--- config.mk ---
export PLATFORM = ihp-sg13g2
export DESIGN_NAME = vga_rect_fill_engine_flat
export DESIGN_NICKNAME = d
export VERILOG_FILES = /design/src/rtl/vga_draw_pkg.sv /design/src/rtl/vga_rect_fill_engine_if.sv /design/src/rtl/vga_rect_fill_engine.sv /design/src/flat_wrapper.sv
export SDC_FILE = /design/constraint.sdc
export NUM_CORES = 1
export LEC_CHECK = 0
export BUFFER_PORTS_ARGS = -buffer_cell sg13g2_buf_4
export CORE_AREA = 20 20 197 165
export DETAILED_ROUTE_END_ITERATION = 6
export DIE_AREA = 0 0 217 185
export HOLD_SLACK_MARGIN = 0.02
export PLACE_DENSITY = 0.64
export SKIP_CTS_REPAIR_TIMING = 1
export SYNTH_ARGS = -nofsm -noshare
export SYNTH_HDL_FRONTEND = slang
export SYNTH_SLANG_ARGS = --single-unit
--- constraint.sdc ---
create_clock -name Slow_Clock -period 1.44 [get_ports Slow_Clock]
set_input_delay 0.144 -clock Slow_Clock [delete_from_list [all_inputs] [get_ports Slow_Clock]]
set_output_delay 0.144 -clock Slow_Clock [all_outputs]
set_load 0.02 [all_outputs]
--- src/rtl/vga_draw_pkg.sv ---
// Shared frame-buffer geometry, fill FSM states and the rectangle command record
// for the VGA rectangle fill engine.
package vga_draw_pkg;

  localparam int FB_WIDTH      = 160;
  localparam int FB_HEIGHT     = 120;
  localparam int FB_COLOR_BITS = 9;

  typedef enum logic [0:0] {
    FILL_IDLE = 1'b0,
    FILL_DRAW = 1'b1
  } fill_state_t;

  typedef struct packed {
    logic                     clear;
    logic [7:0]               x;
    logic [6:0]               y;
    logic [7:0]               w;
    logic [6:0]               h;
    logic [FB_COLOR_BITS-1:0] color;
  } rect_cmd_t;

endpackage

--- src/rtl/vga_rect_fill_engine_if.sv ---
// Command handshake plus pixel-write port of the rectangle fill engine.
// The processor side is the master; the engine is the slave.
interface vga_rect_fill_engine_if;

  logic        cmd_valid;
  logic        cmd_ready;
  logic        cmd_clear;
  logic [7:0]  cmd_x;
  logic [6:0]  cmd_y;
  logic [7:0]  cmd_w;
  logic [6:0]  cmd_h;
  logic [8:0]  cmd_color;
  logic        busy;
  logic        enable_draw;
  logic [31:0] draw_x;
  logic [31:0] draw_y;
  logic [31:0] draw_color;

  modport master (
    output cmd_valid, cmd_clear, cmd_x, cmd_y, cmd_w, cmd_h, cmd_color,
    input  cmd_ready, busy, enable_draw, draw_x, draw_y, draw_color
  );

  modport slave (
    input  cmd_valid, cmd_clear, cmd_x, cmd_y, cmd_w, cmd_h, cmd_color,
    output cmd_ready, busy, enable_draw, draw_x, draw_y, draw_color
  );

endinterface

--- src/rtl/vga_rect_fill_engine.sv ---
// Rectangle-fill / screen-clear engine: one registered pixel write per clock, row-major.
// Optional VGA_FILL_CLIP_EN clamps rectangles to the 160x120 frame buffer at accept.
module vga_rect_fill_engine
  import vga_draw_pkg::*;
(
  input  logic                   Slow_Clock,
  input  logic                   Reset,
  vga_rect_fill_engine_if.slave  bus
);

  fill_state_t state_r;
  fill_state_t state_next_s;
  rect_cmd_t   cmd_s;

  logic                     accept_s;
  logic                     empty_s;
  logic                     last_pixel_s;
  logic [8:0]               x0_s;
  logic [8:0]               xend_s;
  logic [7:0]               y0_s;
  logic [7:0]               yend_s;
  logic [8:0]               x0_r;
  logic [8:0]               xend_r;
  logic [8:0]               cur_x_r;
  logic [7:0]               yend_r;
  logic [7:0]               cur_y_r;
  logic [FB_COLOR_BITS-1:0] color_r;
  logic                     enable_r;

  assign cmd_s = {bus.cmd_clear, bus.cmd_x, bus.cmd_y, bus.cmd_w, bus.cmd_h, bus.cmd_color};
  assign accept_s     = bus.cmd_valid && (state_r == FILL_IDLE);
  assign last_pixel_s = (cur_x_r == xend_r) && (cur_y_r == yend_r);

  // Rectangle bounds for the command on the bus (sums are widened so they never wrap)
  always_comb begin
    x0_s    = 9'd0;
    y0_s    = 8'd0;
    xend_s  = 9'(FB_WIDTH - 1);
    yend_s  = 8'(FB_HEIGHT - 1);
    empty_s = 1'b0;
    if (cmd_s.clear) begin
      x0_s    = 9'd0;
      y0_s    = 8'd0;
      xend_s  = 9'(FB_WIDTH - 1);
      yend_s  = 8'(FB_HEIGHT - 1);
      empty_s = 1'b0;
    end else begin
      x0_s    = {1'b0, cmd_s.x};
      y0_s    = {1'b0, cmd_s.y};
      xend_s  = x0_s + {1'b0, cmd_s.w} - 9'd1;
      yend_s  = y0_s + {1'b0, cmd_s.h} - 8'd1;
      empty_s = (cmd_s.w == 8'd0) || (cmd_s.h == 7'd0);
`ifdef VGA_FILL_CLIP_EN
      if ((x0_s >= 9'(FB_WIDTH)) || (y0_s >= 8'(FB_HEIGHT))) begin
        empty_s = 1'b1;
      end else begin
        empty_s = empty_s;
      end
      if (xend_s > 9'(FB_WIDTH - 1)) begin
        xend_s = 9'(FB_WIDTH - 1);
      end else begin
        xend_s = xend_s;
      end
      if (yend_s > 8'(FB_HEIGHT - 1)) begin
        yend_s = 8'(FB_HEIGHT - 1);
      end else begin
        yend_s = yend_s;
      end
`else
      empty_s = empty_s;
`endif
    end
  end

  // FSM state register
  always_ff @(posedge Slow_Clock) begin
    if (Reset) begin
      state_r <= FILL_IDLE;
    end else begin
      state_r <= state_next_s;
    end
  end

  // FSM next state: empty commands are consumed without leaving IDLE
  always_comb begin
    state_next_s = FILL_IDLE;
    case (state_r)
      FILL_IDLE: begin
        if (accept_s && !empty_s) begin
          state_next_s = FILL_DRAW;
        end else begin
          state_next_s = FILL_IDLE;
        end
      end
      FILL_DRAW: begin
        if (last_pixel_s) begin
          state_next_s = FILL_IDLE;
        end else begin
          state_next_s = FILL_DRAW;
        end
      end
      default: state_next_s = FILL_IDLE;
    endcase
  end

  // Pixel walker: latch bounds on accept, then step row-major to (xend, yend)
  always_ff @(posedge Slow_Clock) begin
    if (Reset) begin
      x0_r     <= 9'd0;
      xend_r   <= 9'd0;
      yend_r   <= 8'd0;
      cur_x_r  <= 9'd0;
      cur_y_r  <= 8'd0;
      color_r  <= '0;
      enable_r <= 1'b0;
    end else begin
      case (state_r)
        FILL_IDLE: begin
          if (accept_s && !empty_s) begin
            x0_r     <= x0_s;
            xend_r   <= xend_s;
            yend_r   <= yend_s;
            cur_x_r  <= x0_s;
            cur_y_r  <= y0_s;
            color_r  <= cmd_s.color;
            enable_r <= 1'b1;
          end else begin
            enable_r <= 1'b0;
          end
        end
        FILL_DRAW: begin
          if (last_pixel_s) begin
            enable_r <= 1'b0;
          end else if (cur_x_r == xend_r) begin
            cur_x_r  <= x0_r;
            cur_y_r  <= cur_y_r + 8'd1;
            enable_r <= 1'b1;
          end else begin
            cur_x_r  <= cur_x_r + 9'd1;
            enable_r <= 1'b1;
          end
        end
        default: enable_r <= 1'b0;
      endcase
    end
  end

  // FSM outputs and zero-extended pixel port
  always_comb begin
    bus.cmd_ready   = 1'b0;
    bus.busy        = 1'b0;
    case (state_r)
      FILL_IDLE: begin
        bus.cmd_ready = 1'b1;
        bus.busy      = 1'b0;
      end
      FILL_DRAW: begin
        bus.cmd_ready = 1'b0;
        bus.busy      = 1'b1;
      end
      default: begin
        bus.cmd_ready = 1'b0;
        bus.busy      = 1'b0;
      end
    endcase
    bus.enable_draw = enable_r;
    bus.draw_x      = {23'd0, cur_x_r};
    bus.draw_y      = {24'd0, cur_y_r};
    bus.draw_color  = {{(32 - FB_COLOR_BITS){1'b0}}, color_r};
  end

endmodule

--- src/flat_wrapper.sv ---
// flat-port wrapper written by rule: the top's interface ports become plain ports
module vga_rect_fill_engine_flat import vga_draw_pkg::*;
  (Slow_Clock, Reset, bus_cmd_valid, bus_cmd_clear, bus_cmd_x, bus_cmd_y, bus_cmd_w, bus_cmd_h, bus_cmd_color, bus_cmd_ready, bus_busy, bus_enable_draw, bus_draw_x, bus_draw_y, bus_draw_color);
  vga_rect_fill_engine_if bus_i ();
  input  logic Slow_Clock;
  input  logic Reset;
  input wire logic [$bits(bus_i.cmd_valid)-1:0] bus_cmd_valid;
  input wire logic [$bits(bus_i.cmd_clear)-1:0] bus_cmd_clear;
  input wire logic [$bits(bus_i.cmd_x)-1:0] bus_cmd_x;
  input wire logic [$bits(bus_i.cmd_y)-1:0] bus_cmd_y;
  input wire logic [$bits(bus_i.cmd_w)-1:0] bus_cmd_w;
  input wire logic [$bits(bus_i.cmd_h)-1:0] bus_cmd_h;
  input wire logic [$bits(bus_i.cmd_color)-1:0] bus_cmd_color;
  output wire logic [$bits(bus_i.cmd_ready)-1:0] bus_cmd_ready;
  output wire logic [$bits(bus_i.busy)-1:0] bus_busy;
  output wire logic [$bits(bus_i.enable_draw)-1:0] bus_enable_draw;
  output wire logic [$bits(bus_i.draw_x)-1:0] bus_draw_x;
  output wire logic [$bits(bus_i.draw_y)-1:0] bus_draw_y;
  output wire logic [$bits(bus_i.draw_color)-1:0] bus_draw_color;
  assign bus_i.cmd_valid = bus_cmd_valid;
  assign bus_i.cmd_clear = bus_cmd_clear;
  assign bus_i.cmd_x = bus_cmd_x;
  assign bus_i.cmd_y = bus_cmd_y;
  assign bus_i.cmd_w = bus_cmd_w;
  assign bus_i.cmd_h = bus_cmd_h;
  assign bus_i.cmd_color = bus_cmd_color;
  assign bus_cmd_ready = bus_i.cmd_ready;
  assign bus_busy = bus_i.busy;
  assign bus_enable_draw = bus_i.enable_draw;
  assign bus_draw_x = bus_i.draw_x;
  assign bus_draw_y = bus_i.draw_y;
  assign bus_draw_color = bus_i.draw_color;
  vga_rect_fill_engine u_core (.Slow_Clock(Slow_Clock), .Reset(Reset), .bus(bus_i));
endmodule
==> results of run 1 <==
-- metal layers --
metal / part of all wire [%] / routed length (um) / track usage, % / up-vias
Metal5: 0 / 0 / 0 / -
Metal4: 1.5 / 270 / 0 / 0
Metal1: - / - / - / 2109
Metal2: 50 / 9105 / 13.92 / 1717
Metal3: 49 / 8908 / 10.97 / 54
-- logic make-up (layout without fill, tap and decap cells) --
logic type,Yosys count,count (layout),synth area share [%]
AOI/OAI and AO/OA,109,109,14.20
xor gates and xnor gates,57,57,10.89
buffers and inverters,147,213,16.29
DFF,52,52,33.53
muxes,9,9,2.149
other,2,122,0.1910
and+or+nand+nor,192,192,22.76
-- layout make-up --
cell class | instances | area share [%]
Clock buffer | 9 | 2.245
Clock inverter | 4 | 0.2302
Inverter | 28 | 1.612
Multi-Input combinational cell | 367 | 40.33
Sequential cell | 52 | 26.94
Tie cell | 122 | 9.363
Timing Repair Buffer | 172 | 19.28
-- power groups by stage --
stage / clock [uW] / sequential (uW) / combinational, uW
finish: 830 / 2250 / 1310
global route: 910 / 2260 / 1460
CTS: 852 / 2250 / 1300
detailed placement: 0 / 2270 / 1290
global placement: 0 / 2270 / 1290
floorplan: 0 / 2310 / 822
-- layout by cell type (no fill, tap or decap), types with 25 or more instances in the layout --
cell type,Yosys,layout
sg13g2_a21oi_1,45,45
sg13g2_tielo,1,70
sg13g2_xnor2_1,40,40
sg13g2_nor3_1,26,25
sg13g2_dfrbpq_1,52,52
sg13g2_buf_1,93,82
sg13g2_nand2_1,50,48
sg13g2_o21ai_1,35,35
sg13g2_inv_1,28,32
sg13g2_nor2_1,46,46
sg13g2_tiehi,1,52
sg13g2_buf_4,10,73
-- metrics by stage --
stage | utilization [%] | hold slack (ns)
floorplan | - | 0.2498
global placement | 37.27 | 0.2910
detailed placement | 37.27 | 0.2939
CTS | 38.21 | 0.1212
global route | 38.28 | 0.1214
finish | 38.28 | 0.1364
-- worst max path at each step --
stage / startpoint / to / slack [ns] / cells past startpoint
final: u_core.cur_x_r[3]$_SDFFE_PP0P_ / u_core.cur_x_r[7]$_SDFFE_PP0P_ / 0.12 / 7
after global routing: bus_cmd_h[1] / u_core.yend_r[6]$_SDFFE_PP0P_ / 0.005 / 10
after CTS: u_core.cur_y_r[5]$_SDFFE_PP0P_ / u_core.cur_y_r[2]$_SDFFE_PP0P_ / 0.06 / 10
after detailed placement: bus_cmd_h[1] / u_core.yend_r[6]$_SDFFE_PP0P_ / -0.11 / 10
after global placement: bus_cmd_h[1] / u_core.cur_y_r[2]$_SDFFE_PP0P_ / -0.1 / 12
after floorplan: u_core.cur_x_r[4]$_SDFFE_PP0P_ / u_core.cur_x_r[3]$_SDFFE_PP0P_ / 0.03 / 10
-- critical path, delay by kind of cell (launching register included) --
family	cells	cell delay (ns)
DFF	1	0.21
xor gates and xnor gates	1	0.15
AOI/OAI and AO/OA	3	0.27
and+or+nand+nor	2	0.42
buffers and inverters	1	0.14
-- flip-flops by register name (all words and copies together), names as in the netlist --
register	flops
u_core.bus.enable_draw	1
u_core.color_r	9
u_core.cur_x_r	9
u_core.cur_y_r	8
u_core.x0_r	8
u_core.xend_r	9
u_core.yend_r	8
==> impl_results.rst, run 1 <==
.. list-table::
   :header-rows: 1

   * - Metric
     - Value
   * - Outcome
     - finished clean
   * - Maximum Capacitance Violations
     - 0
   * - Vias in the first global route
     - 4161
   * - Layout area overhead
     - 24.45%
   * - Number of nets with antenna violations after routing
     - 0
   * - Number of core rows
     - 37
   * - Number of buffers created by CTS
     - 9
   * - Area of combinational cells with multiple inputs
     - 3814 sq um
   * - Area of placed instances
     - 9206 sq um
   * - Max-fanout violation count
     - 0
   * - Count of endpoints failing hold in the final timing report
     - 0
   * - Clock tree from TritonCTS
     - built
   * - Cell count after synthesis
     - 568
   * - Yosys top cell area share
     - 33.53%
   * - Endpoint of the worst hold path
     - u_core.color_r[2]$_SDFFE_PP0P_
   * - Capture instance of the worst register-to-register path
     - u_core.cur_x_r[7]$_SDFFE_PP0P_
   * - Worst-path cell chain
     - buf_1 > and4_1 > nand4_1 > xnor2_1 > a21oi_1 > a22oi_1 > a21oi_1
   * - DR vias/cell
     - 5.146
   * - Combinational cell fraction of total power
     - 29.8%
   * - Synth cell types
     - 38
   * - Count of non-filler cells in the finished layout
     - 754
   * - Die Y
     - 185 um
   * - Iteration-0 DRC count of the detailed router
     - 186
   * - Overall die area
     - 40150 sq um
   * - Biggest area contributors in the synthesized netlist
     - sg13g2_dfrbpq_1 34%, sg13g2_buf_1 8.9%, sg13g2_xnor2_1 7.6%
   * - Worst setup path category
     - reg -> reg
   * - Final Setup Violations
     - 0
   * - Worst hold path stage count
     - 3
   * - Count of vias placed by the detailed router
     - 3880
   * - Share of layout cells above drive strength 1
     - 14.72%
   * - Remaining global-route overflow
     - 0
   * - Area of the mapped netlist
     - 7599 sq um
   * - Non-Filler Cell Area, Final
     - 9457 sq um
   * - Routability congestion estimate from global placement
     - 0.5337
   * - Pin count of the biggest net entering global routing
     - 9
   * - Primary flip-flop cell chosen by synthesis mapping
     - sg13g2_dfrbpq_1
   * - Least setup slack across all paths after layout
     - 0.1157 ns
   * - Leakage power total
     - 0.9855 uW
   * - Antenna violations before repair
     - 0
   * - Clk_skew
     - 0.003173 ns
   * - Most common cell type on the critical path
     - sg13g2_a21oi_1
   * - Clock Tree Root
     - sg13g2_buf_8
   * - Cell type contributing the most total cell area after synthesis
     - sg13g2_dfrbpq_1
   * - Total instance count after detailed placement
     - 741
   * - Sum of net half-perimeters after detailed placement
     - 15670 um
   * - Startpoint type of the worst setup path
     - flip-flop
   * - Leading post-synthesis cells by instance count
     - 93 x sg13g2_buf_1, 52 x sg13g2_dfrbpq_1, 50 x sg13g2_nand2_1
   * - Min-delay src
     - bus_cmd_color[2]
   * - Diodes inserted
     - 0
   * - Mean area per synthesized cell
     - 13.38 sq um
   * - Fmax achieved
     - 755.1 MHz
   * - Class of the tightest hold or removal check
     - in -> reg
   * - Global-route total usage across every layer
     - 6.146%
   * - Peak supply drop
     - 10700 uV
   * - Largest stage delay, worst path
     - 0.24 ns
   * - Pre-CTS setup slack
     - -0.1096 ns
   * - Clock network latency to the later pin of the worst-skew pair
     - 0.18 ns
   * - Layout filler cell count
     - 1650
   * - Clock power frac
     - 18.9%
   * - Count of buffers from port buffering
     - 71
   * - Tmin final
     - 1.324 ns
   * - RSZ-0062 raised after global routing
     - no
   * - Worst reg2reg setup slack
     - 0.12 ns
   * - Power share of the sequential group
     - 51.2%
   * - Fraction of the yosys area taken by sequential cells
     - 33.53%
   * - Width of the die
     - 217 um
   * - P per Cell Area
     - 463.7 nW/um^2
   * - Buffer levels on the longest clock path
     - 2
   * - Aggregate negative setup slack
     - 0 ns
   * - Switching power total
     - 1177 uW
   * - Seq cells post-synth
     - 52
   * - Worst slew margin relative to its limit
     - 86.20%
   * - FF-to-FF Start
     - u_core.cur_x_r[3]$_SDFFE_PP0P_
   * - Starting density of the core
     - 30.76%
   * - Worst-path clk slew
     - 0.03 ns
   * - Critical path arrival
     - 1.38 ns
   * - Number of sinks driven by the clock tree
     - 52
   * - Total power of the final layout
     - 4385 uW
   * - Standard cell with the maximum stage delay on the critical path
     - sg13g2_and4_1
   * - Count of pins over their slew limit
     - 0
   * - Remaining DRCs
     - 0
   * - Endpoint type of the worst setup path
     - flip-flop
   * - H-tree depth
     - 3
   * - CP max FO
     - 4
   * - Global-route wire length before repair
     - 28120 um
   * - Average detailed-routed wire length per instance
     - 24.25 um
   * - Net count of the finished layout
     - 795
   * - Area used by sequential logic in the layout
     - 2547 sq um
   * - Switching share of power
     - 26.84%
   * - Post-Route WL
     - 18290 um
   * - Worst slew pin tran
     - 0.3461 ns
   * - Required time reported for the critical path endpoint
     - 1.49 ns
   * - Path depth of the worst reg2reg path
     - 7
   * - Post-route clock period utilization
     - 91.96%
   * - Number of warnings reported in the yosys synthesis log
     - 1
   * - I/O pin total
     - 142
   * - Area of the core
     - 24700 sq um
   * - Inserted tap cell count
     - 0
   * - Internal power
     - 3207 uW
   * - 1st-pass router iterations
     - 4
   * - Most instantiated library cell after synthesis
     - sg13g2_buf_1
Note: power is estimated with default switching activity, not from simulation.
==> run 2: changes to the inputs <==
REMOVE_ABC_BUFFERS = 1   (was default)
==> run 2 against run 1 <==
  * Routed wire length rose by 1.3%
  * Maximum frequency fell by 1.9%
  * Highest routed layer unchanged
  * Via count rose by 0.13%
  * Combinational power barely moved
  * Critical path type unchanged
  * Critical path depth rose by 3
  * Critical endpoint is now u_core.cur_x_r[6]$_SDFFE_PP0P_
==> impl_results.rst, run 2 (synthesized netlist as in run 1, its figures left out) <==
.. list-table::
   :header-rows: 1

   * - Metric
     - Value
   * - Outcome
     - finished clean
   * - Commonest cells after routing, fill and taps aside
     - 81 x sg13g2_buf_1, 76 x sg13g2_buf_4, 70 x sg13g2_tielo
   * - Overall die area
     - 40150 sq um
   * - Remaining DRCs
     - 0
   * - Number of sinks driven by the clock tree
     - 52
   * - Worst-path clk slew
     - 0.03 ns
   * - Vias in the first global route
     - 4072
   * - Required time reported for the critical path endpoint
     - 1.49 ns
   * - I/O pin total
     - 142
   * - Clock Tree Root
     - sg13g2_buf_8
   * - Worst slew pin tran
     - 0.3233 ns
   * - Wl on Metal2
     - 9960 um
   * - Post-Route WL
     - 18520 um
   * - Diodes inserted
     - 0
   * - Path depth of the worst reg2reg path
     - 10
   * - P per Cell Area
     - 465.6 nW/um^2
   * - Tmin final
     - 1.350 ns
   * - Global-route total usage across every layer
     - 6.158%
   * - Die Y
     - 185 um
   * - Global-route wire length before repair
     - 28100 um
   * - Number of core rows
     - 37
   * - Leakage power total
     - 0.9820 uW
   * - Buffer levels on the longest clock path
     - 2
   * - Max-fanout violation count
     - 0
   * - Worst slew margin relative to its limit
     - 87.11%
   * - Post-route clock period utilization
     - 93.75%
   * - Capture instance of the worst register-to-register path
     - u_core.cur_x_r[6]$_SDFFE_PP0P_
   * - Clock network latency to the later pin of the worst-skew pair
     - 0.18 ns
   * - Area used by sequential logic in the layout
     - 2547 sq um
   * - Endpoint of the worst hold path
     - u_core.color_r[7]$_SDFFE_PP0P_
   * - Count of buffers from port buffering
     - 71
   * - Clk_skew
     - 0.002953 ns
   * - Count of endpoints failing hold in the final timing report
     - 0
   * - Metal4 routed wirelength
     - 297 um
   * - Layout filler cell count
     - 1639
   * - Non-Filler Cell Area, Final
     - 9531 sq um
   * - Leading registers by flop count
     - u_core.color_r x9, u_core.cur_x_r x9, u_core.xend_r x9
   * - Average detailed-routed wire length per instance
     - 24.53 um
   * - Clock tree from TritonCTS
     - built
   * - Count of pins over their slew limit
     - 0
   * - Count of vias placed by the detailed router
     - 3885
   * - Area of combinational cells with multiple inputs
     - 3832 sq um
   * - Class of the tightest hold or removal check
     - in -> reg
   * - Pre-CTS setup slack
     - -0.08606 ns
   * - DR vias/cell
     - 5.146
   * - CP max FO
     - 8
   * - RSZ-0062 raised after global routing
     - no
   * - Aggregate negative setup slack
     - 0 ns
   * - Remaining global-route overflow
     - 0
   * - Least setup slack across all paths after layout
     - 0.08998 ns
   * - Layout area overhead
     - 25.43%
   * - Number of buffers created by CTS
     - 9
   * - Worst reg2reg setup slack
     - 0.09 ns
   * - Maximum Capacitance Violations
     - 0
   * - Width of the die
     - 217 um
   * - Startpoint type of the worst setup path
     - flip-flop
   * - Net count of the finished layout
     - 796
   * - Min-delay src
     - bus_cmd_color[7]
   * - Starting density of the core
     - 30.76%
   * - Share of layout cells above drive strength 1
     - 15.36%
   * - Worst hold path stage count
     - 3
   * - H-tree depth
     - 3
   * - 1st-pass router iterations
     - 4
   * - Antenna violations before repair
     - 0
   * - Fmax achieved
     - 740.7 MHz
   * - Critical path arrival
     - 1.40 ns
   * - Area of placed instances
     - 9233 sq um
   * - Peak supply drop
     - 12920 uV
   * - Commonest non-fill, non-tap cell in the layout
     - sg13g2_buf_1
   * - Iteration-0 DRC count of the detailed router
     - 190
   * - Routability congestion estimate from global placement
     - 0.5138
   * - Final Setup Violations
     - 0
   * - Inserted tap cell count
     - 0
   * - Total power of the final layout
     - 4438 uW
   * - Area of the core
     - 24700 sq um
   * - Total Metal3 wirelength after detailed routing
     - 8265 um
   * - FF-to-FF Start
     - u_core.xend_r[8]$_SDFFE_PP0P_
   * - Worst setup path category
     - reg -> reg
   * - Endpoint type of the worst setup path
     - flip-flop
   * - Sum of net half-perimeters after detailed placement
     - 15680 um
   * - Number of nets with antenna violations after routing
     - 0
   * - Pin count of the biggest net entering global routing
     - 9
==> run 2: layout make-up <==
type / count / share of cell area, %
Timing Repair Buffer: 173 / 19.72
Clock buffer: 9 / 2.227
Multi-Input combinational cell: 367 / 40.21
Inverter: 28 / 1.599
Sequential cell: 52 / 26.73
Clock inverter: 4 / 0.2284
Tie cell: 122 / 9.290
==> run 2: per-stage QoR <==
step	hold WS, ns	std cells	util [%]
final	0.1368	755	38.58
after global routing	0.1253	755	38.58
after CTS	0.1237	752	38.32
after detailed placement	0.2952	739	37.38
after global placement	0.2928	739	37.38
after floorplan	0.1967	569	-
==> run 2: worst max-delay path, stage by stage (launching register included) <==
cell	delay, ns
sg13g2_dfrbpq_1	0.19
sg13g2_xor2_1	0.11
sg13g2_nor4_2	0.15
sg13g2_nand4_1	0.16
sg13g2_buf_1	0.13
sg13g2_buf_4	0.11
sg13g2_mux2_1	0.14
sg13g2_nand2_1	0.06
sg13g2_nand3_1	0.05
sg13g2_o21ai_1	0.05
sg13g2_nor2_1	0.06
==> run 2: how the worst max path moves through the flow <==
| stage | startpoint | endpoint | slack [ns] | cells past startpoint |
|---|---|---|---|---|
| after floorplan | u_core.cur_x_r[4]$_SDFFE_PP0P_ | u_core.cur_y_r[7]$_SDFFE_PP0P_ | -0.46 | 8 |
| after global placement | bus_cmd_w[1] | u_core.xend_r[6]$_SDFFE_PP0P_ | -0.07 | 10 |
| after detailed placement | bus_cmd_w[1] | u_core.xend_r[6]$_SDFFE_PP0P_ | -0.09 | 10 |
| after CTS | u_core.xend_r[8]$_SDFFE_PP0P_ | u_core.cur_x_r[6]$_SDFFE_PP0P_ | -0.02 | 10 |
| after global routing | u_core.xend_r[8]$_SDFFE_PP0P_ | u_core.cur_x_r[3]$_SDFFE_PP0P_ | 0.004 | 10 |
| final | u_core.xend_r[8]$_SDFFE_PP0P_ | u_core.cur_x_r[6]$_SDFFE_PP0P_ | 0.09 | 10 |
==> run 2: where the power goes <==
part	total (uW)	internal, uW	switching (uW)
logic	1340	596	746
registers	2240	2160	77.7
clock network	854	469	384
total	4440	3230	1210
==> run 2: metal layers <==
layer   vias up  track usage (%)  share of wire (%)
Metal5        -                0                  0
Metal4        0          0.05626                1.6
Metal3       64            9.983                 45
Metal2     1706            15.23                 54
Metal1     2115                -                  -
==> run 3: changes to the inputs <==
RECOVER_POWER = 50   (was default)
==> run 3 against run 2 <==
  * Via count increased by 0.10%
  * Critical path depth stayed put
  * Utilization down 0.89 points
  * Register-to-register slack about the same
  * Largest power group unchanged
  * Count of clock-buffer cells in the layout unchanged
  * Combinational power down 5%
  * Highest routed layer unchanged
==> impl_results.rst, run 3 (synthesized netlist as in run 1, its figures left out) <==
.. list-table::
   :header-rows: 1

   * - Metric
     - Value
   * - Outcome
     - finished clean
   * - Min-delay src
     - bus_cmd_color[5]
   * - Fmax achieved
     - 740.6 MHz
   * - Inserted tap cell count
     - 0
   * - Buffer levels on the longest clock path
     - 2
   * - Count of pins over their slew limit
     - 0
   * - Endpoint type of the worst setup path
     - flip-flop
   * - Required time reported for the critical path endpoint
     - 1.50 ns
   * - Max-fanout violation count
     - 0
   * - Metal3 Use GR
     - 9.983%
   * - 1st-pass router iterations
     - 4
   * - Layer with the highest usage after global routing
     - Metal2
   * - CP max FO
     - 8
   * - Leakage power total
     - 0.9877 uW
   * - Startpoint type of the worst setup path
     - flip-flop
   * - FF-to-FF Start
     - u_core.xend_r[8]$_SDFFE_PP0P_
   * - Worst slew pin tran
     - 0.3205 ns
   * - I/O pin total
     - 142
   * - Number of core rows
     - 37
   * - Diodes inserted
     - 0
   * - Count of endpoints failing hold in the final timing report
     - 0
   * - Vias in the first global route
     - 4072
   * - Worst hold margin
     - 0.1353 ns
   * - Count of vias placed by the detailed router
     - 3889
   * - Leading registers by flop count
     - u_core.color_r x9, u_core.cur_x_r x9, u_core.xend_r x9
   * - Iteration-0 DRC count of the detailed router
     - 200
   * - Non-Filler Cell Area, Final
     - 9312 sq um
   * - Area of the core
     - 24700 sq um
   * - Share of layout cells above drive strength 1
     - 11.13%
   * - Worst-path clk slew
     - 0.03 ns
   * - Antenna violations before repair
     - 0
   * - GR Util Metal2
     - 15.23%
   * - Layout filler cell count
     - 1659
   * - Tmin final
     - 1.350 ns
   * - Clk_skew
     - 0.003257 ns
   * - Remaining DRCs
     - 0
   * - Global-route total usage across every layer
     - 6.158%
   * - Width of the die
     - 217 um
   * - Clock Tree Root
     - sg13g2_buf_8
   * - H-tree depth
     - 3
   * - Global-route wire length before repair
     - 28100 um
   * - Layout area overhead
     - 22.54%
   * - P per Cell Area
     - 468.9 nW/um^2
   * - Post-route clock period utilization
     - 93.76%
   * - Number of sinks driven by the clock tree
     - 52
   * - Die Y
     - 185 um
   * - Final Setup Violations
     - 0
   * - Pin count of the biggest net entering global routing
     - 9
   * - Clock tree from TritonCTS
     - built
   * - Average detailed-routed wire length per instance
     - 24.54 um
   * - Metal4 track utilization from global routing
     - 0.05626%
   * - RSZ-0062 raised after global routing
     - no
   * - Starting density of the core
     - 30.76%
   * - Commonest non-fill, non-tap cell in the layout
     - sg13g2_buf_1
   * - Class of the tightest hold or removal check
     - in -> reg
   * - Count of buffers from port buffering
     - 71
   * - Beginning of the critical path
     - u_core.xend_r[8]$_SDFFE_PP0P_
   * - Net count of the finished layout
     - 796
   * - Aggregate negative setup slack
     - 0 ns
   * - Sum of net half-perimeters after detailed placement
     - 15680 um
   * - Maximum Capacitance Violations
     - 0
   * - Number of buffers created by CTS
     - 9
   * - Critical path arrival
     - 1.41 ns
   * - DR vias/cell
     - 5.151
   * - Routability congestion estimate from global placement
     - 0.5138
   * - Worst setup path category
     - reg -> reg
   * - Post-Route WL
     - 18530 um
   * - Peak supply drop
     - 12850 uV
   * - Number of nets with antenna violations after routing
     - 0
   * - Clock network latency to the later pin of the worst-skew pair
     - 0.18 ns
   * - Area of placed instances
     - 9233 sq um
   * - Commonest cells after routing, fill and taps aside
     - 111 x sg13g2_buf_1, 70 x sg13g2_tielo, 52 x sg13g2_dfrbpq_1, 52 x sg13g2_tiehi, 48 x sg13g2_nand2_1
   * - Remaining global-route overflow
     - 0
   * - Overall die area
     - 40150 sq um
   * - Worst slew margin relative to its limit
     - 87.22%
-- run 3: report_power, final --
group	switching [uW]	internal, uW
sequential	76.7	2160
combinational	739	532
clock	386	469
-- run 3: path summary, 6_finish.rpt --
check / slack (ns) / endpoint / cells past startpoint
max: 0.09 / u_core.cur_x_r[6]$_SDFFE_PP0P_ / 10
min: 0.14 / u_core.color_r[5]$_SDFFE_PP0P_ / 3
max reg2reg: 0.09 / u_core.cur_x_r[6]$_SDFFE_PP0P_ / 10
min reg2reg: 0.30 / u_core.color_r[5]$_SDFFE_PP0P_ / 2
-- run 3: critical path, cell delays in order, from the launching register on --
cell             delay (ns)
sg13g2_dfrbpq_1        0.19
sg13g2_xor2_1          0.11
sg13g2_nor4_2          0.15
sg13g2_nand4_1         0.16
sg13g2_buf_1           0.13
sg13g2_buf_4           0.11
sg13g2_mux2_1          0.14
sg13g2_nand2_1         0.06
sg13g2_nand3_1         0.05
sg13g2_o21ai_1         0.05
sg13g2_nor2_1          0.06
-- run 3: metrics by stage --
stage / util, % / worst slack, ns / power (uW) / instances
4_1_cts: 38.32 / -0.02116 / 4419 / 752
3_3_place_gp: 37.38 / -0.07204 / 3562 / 739
2_1_floorplan: - / -0.4643 / 2976 / 569
3_5_place_dp: 37.38 / -0.08606 / 3570 / 739
6_report: 37.69 / 0.08982 / 4366 / 755
5_1_grt: 37.69 / 0.004110 / 4577 / 755
-- run 3: area by class of cell --
class,instances,area (sq um),share of cell area (%)
multi-input combinational,367,3825,41.08
tie,122,885.4,9.509
sequential,52,2547,27.36
clock inverter,4,21.77,0.2338
clock buffer,9,212.3,2.280
timing repair buffer,173,1667,17.91
inverter,28,152.4,1.637
-- run 3: routing by layer --
layer   wire (um)  up-vias
Metal2      10040     1727
Metal5          0        -
Metal3       8261       49
Metal4        219        0
Metal1          -     2113
